$ cat src/rtl/cache_refill_unit.sv
// Line refill engine: on a fetch request it bursts the four words of the missing
// line from memory into the data array, then installs the tag and pulses done.
module cache_refill_unit #(
    parameter int ADDR_W   = 16,
    parameter int DATA_W   = 8,
    parameter int INDEX_W  = 4,
    parameter int OFFSET_W = 2,
    parameter int TAG_W    = ADDR_W - INDEX_W - OFFSET_W
) (
    input  logic                clk,
    input  logic                reset,
    input  logic [1:0]          ctrl_state,
    input  logic [ADDR_W-1:0]   miss_addr,
    input  logic                lru_way,
    output logic                mem_req,
    output logic [ADDR_W-1:0]   mem_addr,
    input  logic                mem_ack,
    input  logic [DATA_W-1:0]   mem_rdata,
    output logic                wr_en,
    output logic                wr_way,
    output logic [INDEX_W-1:0]  wr_index,
    output logic [OFFSET_W-1:0] wr_offset,
    output logic [DATA_W-1:0]   wr_data,
    output logic                tag_we,
    output logic [TAG_W-1:0]    tag_out,
    output logic                busy,
    output logic                refill_done,
    output logic [1:0]          dbg_state
);

    typedef enum logic [1:0] {
        IDLE = 2'd0,
        REQ  = 2'd1,
        TAG  = 2'd2,
        DONE = 2'd3
    } state_t;

    localparam logic [1:0] CTRL_FETCH = 2'b11;

    state_t                r_state;
    state_t                w_state_nxt;
    logic [TAG_W-1:0]      r_tag;
    logic [INDEX_W-1:0]    r_index;
    logic                  r_way;
    logic [OFFSET_W-1:0]   r_beat;
    logic                  w_trigger;
    logic                  w_beat_ack;

    // Memory handshake: mem_req is held with a stable mem_addr until the cycle
    // mem_ack is high; that cycle transfers one word (mem_rdata) and the next
    // beat's address appears after the clock edge. There is no timeout.
    assign w_trigger  = (r_state == IDLE) && (ctrl_state == CTRL_FETCH);
    assign w_beat_ack = (r_state == REQ) && mem_ack;

    always_ff @(posedge clk or negedge reset) begin
        if (!reset) begin
            r_state <= IDLE;
        end else begin
            r_state <= w_state_nxt;
        end
    end

    always_ff @(posedge clk or negedge reset) begin
        if (!reset) begin
            r_tag   <= '0;
            r_index <= '0;
            r_way   <= 1'b0;
            r_beat  <= '0;
        end else if (w_trigger) begin
            r_tag   <= miss_addr[ADDR_W-1:INDEX_W+OFFSET_W];
            r_index <= miss_addr[INDEX_W+OFFSET_W-1:OFFSET_W];
            r_way   <= lru_way;
            r_beat  <= '0;
        end else if (w_beat_ack) begin
            r_beat  <= r_beat + 1'b1;
        end
    end

    always_comb begin
        w_state_nxt = r_state;
        mem_req     = 1'b0;
        mem_addr    = '0;
        wr_en       = 1'b0;
        wr_way      = 1'b0;
        wr_index    = '0;
        wr_offset   = '0;
        wr_data     = '0;
        tag_we      = 1'b0;
        tag_out     = '0;
        refill_done = 1'b0;

        case (r_state)
            IDLE: begin
                if (w_trigger) begin
                    w_state_nxt = REQ;
                end
            end
            REQ: begin
                mem_req  = 1'b1;
                mem_addr = {r_tag, r_index, r_beat};
                if (mem_ack) begin
                    wr_en     = 1'b1;
                    wr_way    = r_way;
                    wr_index  = r_index;
                    wr_offset = r_beat;
                    wr_data   = mem_rdata;
                    if (r_beat == {OFFSET_W{1'b1}}) begin
                        w_state_nxt = TAG;
                    end
                end
            end
            TAG: begin
                // Valid/tag only go in once the whole line has been written.
                tag_we      = 1'b1;
                tag_out     = r_tag;
                wr_way      = r_way;
                wr_index    = r_index;
                w_state_nxt = DONE;
            end
            DONE: begin
                refill_done = 1'b1;
                w_state_nxt = IDLE;
            end
            default: begin
                w_state_nxt = IDLE;
            end
        endcase
    end

    assign busy      = (r_state != IDLE);
    assign dbg_state = r_state;

endmodule

$ cat config.mk
export PLATFORM = asap7
export DESIGN_NAME = cache_refill_unit
export DESIGN_NICKNAME = d
export VERILOG_FILES = /design/src/rtl/cache_refill_unit.sv
export SDC_FILE = /design/constraint.sdc
export NUM_CORES = 1
export LEC_CHECK = 0
export ABC_AREA = 1
export BUFFER_PORTS_ARGS = -buffer_cell BUFx2_ASAP7_75t_R
export CORE_MARGIN = 1
export CORE_UTILIZATION = 31
export CORNER = TC
export CTS_BUF_LIST = BUFx8_ASAP7_75t_R
export CTS_CLUSTER_SIZE = 14
export DETAILED_ROUTE_END_ITERATION = 8
export HOLD_SLACK_MARGIN = 3.0
export PLACE_DENSITY_LB_ADDON = 0.12
export SYNTH_ARGS = -nofsm -noshare
export SYNTH_HDL_FRONTEND = slang
export SYNTH_SLANG_ARGS = --single-unit
$ cat constraint.sdc
# times in ps, capacitances in fF
create_clock -name clk -period 230 [get_ports clk]
set_clock_uncertainty 5 [all_clocks]
set_input_delay 46 -clock clk [delete_from_list [all_inputs] [get_ports clk]]
set_output_delay 46 -clock clk [all_outputs]
set_load 1 [all_outputs]
# == After elaboration in Yosys (flattened, before gate mapping) ==
# Index checks and enable logic that the tools add are counted.
# totals
regBits,19
in_bits,30
out_inout_bits,48
word_cells,41
# op_classes
add_sub_neg,1
n_eq_ne,8
muxes,21
reduce_logical,6
# ops
op,count
16-bit two-way mux,1
8-bit two-way mux,2
2-bit two-way mux,7
10-bit two-way mux,1
"2-bit equality test, second input constant",4
2-bit one-hot mux with 4 select lines,1
4-bit one-hot mux with 2 select lines,1
1-bit two-way mux,6
4-bit two-way mux,1
"2-bit != test, second input constant",2
2-bit nonzero test,2
3-bit AND reduction,1
"2-bit by 1-bit adder with 2-bit output, second input constant",1
"2-bit by 1-bit equality test with 1-bit output, second input constant",1
1-bit logical AND,2
2-bit zero test,1
"2-bit by 1-bit != test with 1-bit output, second input constant",1
1-bit one-hot mux with 2 select lines,1

# == Logic depth before layout (Yosys ltp) ==
# Gate-level depths: netlist of the first run.
# depth
word_depth,4
ltp_mapped,6
ltp_nobuf,5

# == Worst setup path before layout of the first run ==
# OpenSTA, ideal clock, no wires.
# synth_timing
path_kind,register to output
from,register r_state[0] (netlist: dbg_state[0])
to,output port wr_index[2]
arrival_time_ps,170.2
required_time_ps,179.0
slack_ps,8.8
stages_incl_launch_ff,7
path_buffers,2
path_cell_list,DFFASRHQNx1 -> BUFx6f -> INVx6 -> NAND3x2 -> INVx4 -> BUFx6f -> OA21x2
# synth_via
elab_chain_cells,2
word_cells_on_any_way,3
classes_between,2 x eq/ne; 1 x mux
# synth_lines
item,line,rtl
start: declaration,40,state_t r_state;
start signal: assignment,59,r_state <= w_state_nxt;
2-bit equality test / 2-bit by 1-bit equality test with 1-bit output (equally long branches),92,case (r_state)
4-bit one-hot mux with 2 select lines (*),92,
end: declaration,21,"output logic [INDEX_W-1:0] wr_index,"
# Every way passes the cells marked *; elsewhere a longest branch is shown, timed or not.

# == Worst setup path in the final report of the first run ==
# layout_timing
from,register r_state[1] (netlist: dbg_state[1])
to,output port wr_data[0]
# layout_via
elab_chain_cells,2
# layout_lines
item,line,rtl
2-bit by 1-bit equality test with 1-bit output,92,
8-bit two-way mux,92,
end: declaration,23,"output logic [DATA_W-1:0] wr_data,"
# Every way passes these cells.

==> metrics, run 1 <==
result of the run finished with violations; failing checks setup timing; Initial Util 32.7%; part of the cycle the worst path needs 120%; area of the core ~59 um^2; most frequent cells in the layout 45 x BUFx3, 38 x BUFx2, 33 x INVx1; Synth top area share 37.3%; switching pwr 0.367 mW; M4 wire len 35 um; post-DP HPWL 375 um; # fillers approximately 370; most common cell after layout, fill and taps aside BUFx3; Warnings, synthesis 1; Die X 9.90 um; peak supply drop 6.21 mV; largest cells by area after synthesis DFFASRHQNx1 37%, OAI21x1 11%, NOR2x1 10%; max-cap viol count 0; Vias 1661; multi-input logic area 9.86 um^2; DRT Pass-1 Iters 3; CTS hold repair buffers 0; Setup WS pre-CTS 1.72 ps; CP bufs+invs 3; DR iter-0 viols 42; Yosys reg bits 19; first-pass GRT wire length about 770 um; endpoints failing hold 0; final net count 297; cell taking the most area after synthesis DFFASRHQNx1; Pint 0.531 mW; via-per-instance ratio between 5 and 6; Root Buffer BUFx8; CP max FO 7; reg2reg path depth 6; post-route cell area 30.9 um^2; total power about 0.9 mW; total gr overflow 0; Slew Viols, Final 0; post-synth cell types 23; worst-margin pin slew 90.3 ps; Seq/Total Area, Yosys 37.3%; WL M2 around 170 um; total wire length 477 um; highest-delay cell along the critical path DFFASRHQNx1; WP data required 179 ps; CP max stage delay 60 ps; Clk pwr share 8.6%; vias in the first global route 1652; Seq pwr share about 26%; dpl cell area around 27 um^2; clock period minus final worst setup slack ~280 ps; final setup margin -45.8 ps; Mapped Cells ~160; worst hold path type in2async; crit path cell chain BUFx6f > NAND3x2 > INVx2 > AND2x2 > BUFx2; critical path class reg2out; synth-to-layout area growth 59.6%; Rows 28; pwr dens 29100 nW/um^2; I/O pin count 78; share of layout cells above drive strength 1 50.8%; slack of the worst reg-to-reg path -1 ps; DRC violations left 0; total CTS buffers 3; clock latency on the worst-skew pair 45 ps; H-tree depth 1; P_leak 27.3 nW; Net Sw Frac 40.9%; Clock Pin Slew Worst Setup and Hold Paths approximately 15 ps; Min Hold Slack 4.63 ps; gpl congestion roughly 0.54; Gate power share 65.9%; setup TNS -1817 ps; Worst Path Arrival ~220 ps; Post-Synthesis Cell Area 19.3 um^2; M3 Wirelength 224 um; RR Startpoint dbg_state[0]$_DFFE_PN0P_; CP startpoint kind register; Routed WL per cell 1.48 um; CTS Buffer Depth 2; largest net degree at the start of global routing 20; ANT cells 0; Rel. slew slack between 70% and 80%; Synth Area per Inst 0.124 um^2; Worst R2R End r_tag[0]$_DFFE_PN0P_; die height slightly below 10 um; CTS Sinks 19; Routed Antenna Nets 0; PortBufs 75; TritonCTS clock tree built; register area 7.20 um^2; RSZ-0062 raised after global routing true; Critical Path End Type output pin; final setup fails 56; Die ar. 98.0 um^2; Total GRT Usage 6.21%; f_max roughly 3600 MHz; cell family with most CP delay buffers and inverters
-- worst reg2reg max path, stage delays in order (launching register included) --
cell and delay, ps:
DFFASRHQNx1 78, BUFx3 28, AND2x4 22, BUFx12f 19, NAND2x2 20, BUFx6f 29
OAI21x1 14
-- how the worst max path moves through the flow --
stage,start,end,slack (ps),cells after the start
after floorplan,dbg_state[0]$_DFFE_PN0P_,wr_index[2],9,6
after global placement,dbg_state[0]$_DFFE_PN0P_,wr_index[2],3,5
after detailed placement,dbg_state[0]$_DFFE_PN0P_,wr_way,2,5
after CTS,dbg_state[0]$_DFFE_PN0P_,wr_data[1],-45,5
after global routing,dbg_state[0]$_DFFE_PN0P_,wr_data[2],-54,5
final,dbg_state[1]$_DFFE_PN0P_,wr_data[0],-46,5
-- cells in the mapped netlist --
cell         number
NAND2x2           3
DFFASRHQNx1      19
BUFx12f           1
NAND3x1           1
AND3x1           10
BUFx2             3
BUFx3             1
BUFx6f            4
NOR2x1           22
INVx2             1
AND2x4            2
NOR3x1            1
OA21x2            5
INVx1            33
TIEHIx1           1
AO21x1           15
AND2x2           10
INVx6             1
AOI21x1           1
OAI21x1          18
NAND3x2           1
NAND2x1           1
INVx4             2
-- cell families after synthesis --
group | count (synthesis) | synth area share (%)
and+or+nand+nor | 51 | 26.4
other | 1 | 0.226
AOI/OAI and AO/OA | 39 | 20.9
DFF | 19 | 37.3
buffers and inverters | 46 | 15.2
-- area by class of cell --
cell class,count,area share [%]
clock buffers,3,1.70
clock inverters,1,0.142
inverters,37,6.14
multi-input cells,90,31.9
flip-flops and latches,19,23.3
well taps,56,5.29
tie cells,19,2.69
repair buffers,96,28.5
repair inverters,1,0.189
-- state kept, by name, indices dropped and copies added, names as in the netlist --
signal and cells:
r_tag 10, r_way 1, r_index 4, r_beat 2
dbg_state 2
-- timing repair --
action	in CTS	in global routing
endpoints found under the setup margin	47	64
setup buffers	3	8
pin swaps	2	4
gates cloned	1	0
resized for setup	40	28
-- power by group through the flow --
stage	Clock, mW	Sequential (mW)	Combinational, mW
finish	0.0770	0.229	0.591
global route	0.0824	0.233	0.623
CTS	0.0785	0.225	0.532
detailed placement	0	0.225	0.477
global placement	0	0.224	0.475
floorplan	0	0.214	0.343
-- routing by layer --
metal  up-vias  track usage (%)  part of all wire (%)
M5           0             3.88                   9.9
M2         823             12.5                    35
M4          62             2.48                   7.3
M6           0                0                     0
M3         105             11.8                    47
M1         671                -                     -
M7           -                0                     0
-- through the flow --
stage / instances / util [%]
after floorplan: 174 / -
after detailed placement: 307 / 46.2
after global placement: 307 / 46.2
after global routing: 322 / 52.1
after CTS: 315 / 49.3
final: 322 / 52.1
No activity file was read; power rests on OpenSTA's default activity.
==> run 2, diff against run 1 <==
--- a/config.mk
+++ b/config.mk
@@ -15,6 +15,7 @@
 export DETAILED_ROUTE_END_ITERATION = 8
 export HOLD_SLACK_MARGIN = 3.0
 export PLACE_DENSITY_LB_ADDON = 0.12
+export REMOVE_ABC_BUFFERS = 1
 export SYNTH_ARGS = -nofsm -noshare
 export SYNTH_HDL_FRONTEND = slang
 export SYNTH_SLANG_ARGS = --single-unit
==> run 2 against run 1 <==
  * The run still ends with setup timing unresolved
  * Combinational power grew 10%
  * Largest power group unchanged
  * First-iteration DRC count shrank 33%
  * Highest routed layer unchanged
  * Critical endpoint is now mem_addr[7]
  * Clock power grew 3.0%
  * Core utilization grew 1.6 points
  * Via count grew 5.2%
  * Critical path depth grew 1
  * Total power grew 7.0%
  * Critical path type unchanged
  * Routed wire length grew 3.1%
  * Setup slack gained 3.7 ps
  * Cell count grew 1.9%
  * Maximum frequency grew 1.4%
==> metrics, run 2 (synthesis results as in run 1) <==
Die ar. 98.0 um^2 (unchanged); clock latency on the worst-skew pair 45 ps (about the same); TritonCTS clock tree built (unchanged); Top Registers r_tag (10), r_index (4) (unchanged); RSZ-0062 raised after global routing true (unchanged); Rel. slew slack 71.9% (was 71.8%); highest-delay cell along the critical path DFFASRHQNx1 (unchanged); max reg flops 10 (unchanged); largest net degree at the start of global routing 20 (unchanged); vias in the first global route 1617 (was 1652); Initial Util 32.7% (unchanged); Clock Pin Slew Worst Setup and Hold Paths 16 ps (was 15 ps); DR iter-0 viols 28 (was 42); total gr overflow 0 (unchanged); CP max FO 8 (was 7); dpl cell area 27.4 um^2 (was 27.3 um^2); die height 9.90 um (unchanged); final setup fails 65 (was 56); Routed Antenna Nets 0 (unchanged); Slew Viols, Final 0 (unchanged); part of the cycle the worst path needs 118% (was 120%); Crit path top cell by count BUFx3; ANT cells 0 (unchanged); final setup margin -42.1 ps (was -45.8 ps); CTS hold repair buffers 0 (unchanged); Worst Path Arrival 221 ps (was 225 ps); CTS Buffer Depth 2 (unchanged); worst-margin pin slew 89.9 ps (was 90.3 ps); DRC violations left 0 (unchanged); worst hold path type in2async (unchanged); P_leak 28.4 nW (was 27.3 nW); CP startpoint kind register (unchanged); Die X 9.90 um (unchanged); I/O pin count 78 (unchanged); CTS Sinks 19 (unchanged); placed insts 308 (was 307); area of the core 59.2 um^2 (unchanged); M2 Use GR 11.9% (was 12.5%); Non-Filler Instances 328 (was 322); gr busiest metal M3 (was M2); CP max stage delay 60 ps (about the same); most frequent cells in the layout 43 x BUFx3, 41 x BUFx2, 32 x INVx1 (was 45 x BUFx3, 38 x BUFx2, 33 x INVx1); Vias 1747 (was 1661); post-route cell area 31.8 um^2 (was 30.9 um^2); f_max 3680 MHz (was 3630 MHz); total CTS buffers 3 (unchanged); share of layout cells above drive strength 1 53.3% (was 50.8%); grt M3 use 12.0% (was 11.8%); Root Buffer BUFx8 (unchanged); gpl congestion 0.506 (was 0.541); Most flops, register r_tag (unchanged); peak supply drop 6.66 mV (was 6.21 mV); endpoints failing hold 0 (unchanged); total wire length 492 um (was 477 um); clock period minus final worst setup slack 272 ps (was 276 ps); first-pass GRT wire length 751 um (was 768 um); GRT M4 Usage 2.94% (was 2.48%); DRT Pass-1 Iters 2 (was 3); failing checks setup timing (unchanged); Critical Path End Type output pin (unchanged); via-per-instance ratio 5.33 (was 5.16); synth-to-layout area growth 64.4% (was 59.6%); post-DP HPWL 373 um (was 375 um); max-cap viol count 0 (unchanged); final net count 303 (was 297); pwr dens 30200 nW/um^2 (was 29100 nW/um^2); Min Hold Slack 3.24 ps (was 4.63 ps); final core utilization 53.7% (was 52.1%); PortBufs 75 (unchanged); result of the run finished with violations (unchanged); H-tree depth 1 (unchanged); Total GRT Usage 6.07% (was 6.21%); WP data required 179 ps (about the same); Routed WL per cell 1.50 um (was 1.48 um); crit path cell chain BUFx3 > INVx6 > NAND2x2 > BUFx6f > NOR2x1 > BUFx3 (was BUFx6f > NAND3x2 > INVx2 > AND2x2 > BUFx2); most common cell after layout, fill and taps aside BUFx3 (unchanged); critical path class reg2out (unchanged); Rows 28 (unchanged)
## run 2: cell type report
| cell class | instances | area [um^2] |
|---|---|---|
| inverter | 37 | 1.90 |
| clock inverter | 1 | 0.0583 |
| timing repair buffer | 102 | 9.58 |
| timing repair inverter | 1 | 0.146 |
| clock buffer | 3 | 0.525 |
| tie | 19 | 0.831 |
| multi-input combinational | 90 | 9.91 |
| fill | 343 | 27.4 |
| sequential | 19 | 7.20 |
| tap | 56 | 1.63 |
## run 2: metrics by stage
stage / setup TNS [ps] / worst slack, ps / power [mW]
after global placement: -8.92 / -3.01 / 0.704
after global routing: -1990 / -47.6 / 0.999
after detailed placement: -9.40 / -1.51 / 0.704
final: -1692 / -42.1 / 0.960
after floorplan: -1250 / -43.6 / 0.519
after CTS: -1571 / -40.3 / 0.877
## run 2: power by group
part	switching, mW	leakage [nW]	total, mW	internal [mW]
sequential	0.0585	3.29	0.228	0.170
combinational	0.298	24.3	0.652	0.354
clock	0.0337	0.767	0.0793	0.0455
total	0.391	28.4	0.960	0.569
## run 2: worst paths after layout
path                                          start                       end  slack, ps  cells past startpoint
min                                           reset      r_tag[2]$_DFFE_PN0P_          3                      1
max                        dbg_state[0]$_DFFE_PN0P_               mem_addr[7]        -42                      6
max in group asynchronous                     reset     r_beat[0]$_DFFE_PN0P_        192                      1
max reg2reg                dbg_state[0]$_DFFE_PN0P_  dbg_state[1]$_DFFE_PN0P_        -10                      9
min reg2reg                       r_way$_DFFE_PN0P_         r_way$_DFFE_PN0P_         64                      2
min in group clk                       miss_addr[9]      r_tag[3]$_DFFE_PN0P_         13                      3
## run 2: worst max-delay path: cells and delay by family (launching register included)
kind          cells  cell delay, ps
buf+inv           4              83
flops             1              60
simple gates      2              31
## run 2: what timing repair did
action | in CTS | in global routing
gates resized for setup | 48 | 30
endpoints found under the setup margin | 47 | 64
setup buffers | 6 | 8
hold endpoints to repair | 0 | 0
pin swaps | 2 | 3
gates cloned | 1 | 2
## run 2: metal layers
layer  routed length (um)  vias up  share of wire, %
M6                      0        0                 0
M4                     47       54               9.6
M3                    234      117                48
M2                    169      893                34
M1                      -      683                 -
M7                      0        -                 0
M5                     40        0               8.1
==> run 3, diff against run 2 <==
--- a/config.mk
+++ b/config.mk
@@ -7,6 +7,7 @@
 export LEC_CHECK = 0
 export ABC_AREA = 1
 export BUFFER_PORTS_ARGS = -buffer_cell BUFx2_ASAP7_75t_R
+export CORE_ASPECT_RATIO = 1.75
 export CORE_MARGIN = 1
 export CORE_UTILIZATION = 31
 export CORNER = TC
@@ -14,7 +15,7 @@
 export CTS_CLUSTER_SIZE = 14
 export DETAILED_ROUTE_END_ITERATION = 8
 export HOLD_SLACK_MARGIN = 3.0
-export PLACE_DENSITY_LB_ADDON = 0.12
+export PLACE_DENSITY_LB_ADDON = 0.05
 export REMOVE_ABC_BUFFERS = 1
 export SYNTH_ARGS = -nofsm -noshare
 export SYNTH_HDL_FRONTEND = slang
==> run 3 against run 2 <==
  * First-iteration DRC count is 75% lower
  * Core utilization fell by 5.1 points
  * Flip-flop and latch count stayed put
  * The flow still finishes with violations (setup timing)
  * Critical endpoint is now wr_way
  * Critical path depth fell by 1
  * Cell count is 2.1% higher
==> metrics, run 3 (synthesis results as in run 1) <==
Clock Pin Slew Worst Setup and Hold Paths 15 ps (was 16 ps); WP data required 179 ps (about the same); final setup margin -42.8 ps (was -42.1 ps); Rows 38 (was 28); Die ar. 99.2 um^2 (was 98.0 um^2); placed insts 327 (was 308); H-tree depth 1 (unchanged); crit path cell chain INVx6 > NAND3x2 > INVx4 > OA21x2 > BUFx3 (was BUFx3 > INVx6 > NAND2x2 > BUFx6f > NOR2x1 > BUFx3); Worst Path Arrival 222 ps (was 221 ps); total gr overflow 0 (unchanged); failing checks setup timing (unchanged); total CTS buffers 3 (unchanged); CTS Buffer Depth 2 (unchanged); Gate power share 63.1% (was 68.0%); worst-margin pin slew 86.6 ps (was 89.9 ps); vias in the first global route 1597 (was 1617); peak supply drop 5.91 mV (was 6.66 mV); clock latency on the worst-skew pair 44 ps (was 45 ps); share of layout cells above drive strength 1 47.5% (was 53.3%); Net Sw Frac 41.4% (was 40.7%); clock period minus final worst setup slack 273 ps (was 272 ps); Rel. slew slack 72.9% (was 71.9%); Root Buffer BUFx8 (unchanged); worst hold path type in2async (unchanged); result of the run finished with violations (unchanged); post-DP HPWL 378 um (was 373 um); Initial Util 31.7% (was 32.7%); ANT cells 0 (unchanged); area of the core 60.9 um^2 (was 59.2 um^2); CP max FO 14 (was 8); final setup fails 47 (was 65); Slew Viols, Final 0 (unchanged); RR Startpoint dbg_state[0]$_DFFE_PN0P_ (unchanged); gpl congestion 0.514 (was 0.506); CP max stage delay 77 ps (was 60 ps); Non-Filler Instances 335 (was 328); most frequent cells in the layout 53 x BUFx2, 33 x INVx1, 29 x BUFx3 (was 43 x BUFx3, 41 x BUFx2, 32 x INVx1); Routed Antenna Nets 0 (unchanged); most common cell after layout, fill and taps aside BUFx2 (was BUFx3); highest-delay cell along the critical path DFFASRHQNx1 (unchanged); Routed WL per cell 1.41 um (was 1.50 um); f_max 3670 MHz (was 3680 MHz); CTS hold repair buffers 0 (unchanged); largest net degree at the start of global routing 20 (unchanged); Pint 0.480 mW (was 0.569 mW); DR iter-0 viols 7 (was 28); total wire length 471 um (was 492 um); first-pass GRT wire length 737 um (was 751 um); part of the cycle the worst path needs 119% (was 118%); RSZ-0062 raised after global routing true (unchanged); Total GRT Usage 6.01% (was 6.07%); via-per-instance ratio 4.77 (was 5.33); crit path launch dbg_state[0]$_DFFE_PN0P_ (unchanged); CTS Sinks 19 (unchanged); cell family with most CP delay flip-flops (was buffers and inverters); max reg flops 10 (unchanged); CP startpoint kind register (unchanged); max-cap viol count 0 (unchanged); final net count 290 (was 303); CP bufs+invs 3 (was 4); I/O pin count 78 (unchanged); synth-to-layout area growth 53.1% (was 64.4%); DRT Pass-1 Iters 2 (unchanged); pwr dens 27700 nW/um^2 (was 30200 nW/um^2); TritonCTS clock tree built (unchanged); die height 12.4 um (was 9.90 um); Clk pwr share 9.3% (was 8.3%); Most flops, register r_tag (unchanged); Setup WS pre-CTS -1.52 ps (was -1.51 ps); P_leak 23.9 nW (was 28.4 nW); Seq pwr share 27.5% (was 23.8%); Die X 7.97 um (was 9.90 um); Vias 1597 (was 1747); DRC violations left 0 (unchanged); switching pwr 0.339 mW (was 0.391 mW); PortBufs 75 (unchanged); endpoints failing hold 0 (unchanged); critical path class reg2out (unchanged); Top Registers r_tag (10), r_index (4) (unchanged); Critical Path End Type output pin (unchanged)
## run 3: path summary, 6_finish.rpt
check	end	slack, ps	cells after the start
max in group asynchronous	r_index[2]$_DFFE_PN0P_	193	1
min reg2reg	r_way$_DFFE_PN0P_	63	2
min	r_tag[7]$_DFFE_PN0P_	5	1
max	wr_way	-43	5
max reg2reg	r_tag[8]$_DFFE_PN0P_	3	5
min in group clk	r_tag[5]$_DFFE_PN0P_	14	3
## run 3: power by group through the flow
stage | Clock (mW) | Combinational (mW) | Sequential (mW)
final | 0.0763 | 0.517 | 0.226
after global routing | 0.0814 | 0.550 | 0.230
after CTS | 0.0786 | 0.517 | 0.223
after detailed placement | 0 | 0.478 | 0.225
after global placement | 0 | 0.478 | 0.225
after floorplan | 0 | 0.284 | 0.235
## run 3: what timing repair did
item | in CTS | in global routing
gates resized for setup | 27 | 3
endpoints found under the setup margin | 47 | 64
setup buffers | 3 | 1
gates cloned | 0 | 0
## run 3: cell type report
cell class	count	area, um^2
tie	19	0.831
fill	367	31.3
tap	76	2.22
clock inverter	1	0.0437
timing repair buffer	90	7.57
inverter	37	1.84
sequential	19	7.20
clock buffer	3	0.525
multi-input combinational	90	9.37
## run 3: per-stage QoR
step	setup TNS (ps)	util (%)	hold slack (ps)	instance area (um^2)	total power [mW]
detailed placement	-6.91	46.0	56.3	28.0	0.703
CTS	-1754	48.1	6.96	29.3	0.818
finish	-1705	48.6	5.10	29.6	0.819
global placement	-14.9	46.0	56.7	28.0	0.702
global route	-2140	48.6	7.35	29.6	0.862
floorplan	-1250	-	19.8	19.0	0.519
## run 3: per-layer routing
layer | share of wire [%] | track usage [%] | up-vias | routed length [um]
M7 | 0 | 0 | - | 0
M2 | 32 | 10.7 | 793 | 153
M5 | 6.4 | 2.68 | 4 | 30
M1 | - | - | 659 | -
M3 | 49 | 13.0 | 103 | 232
M6 | 0 | 0 | 0 | 0
M4 | 12 | 2.95 | 38 | 55
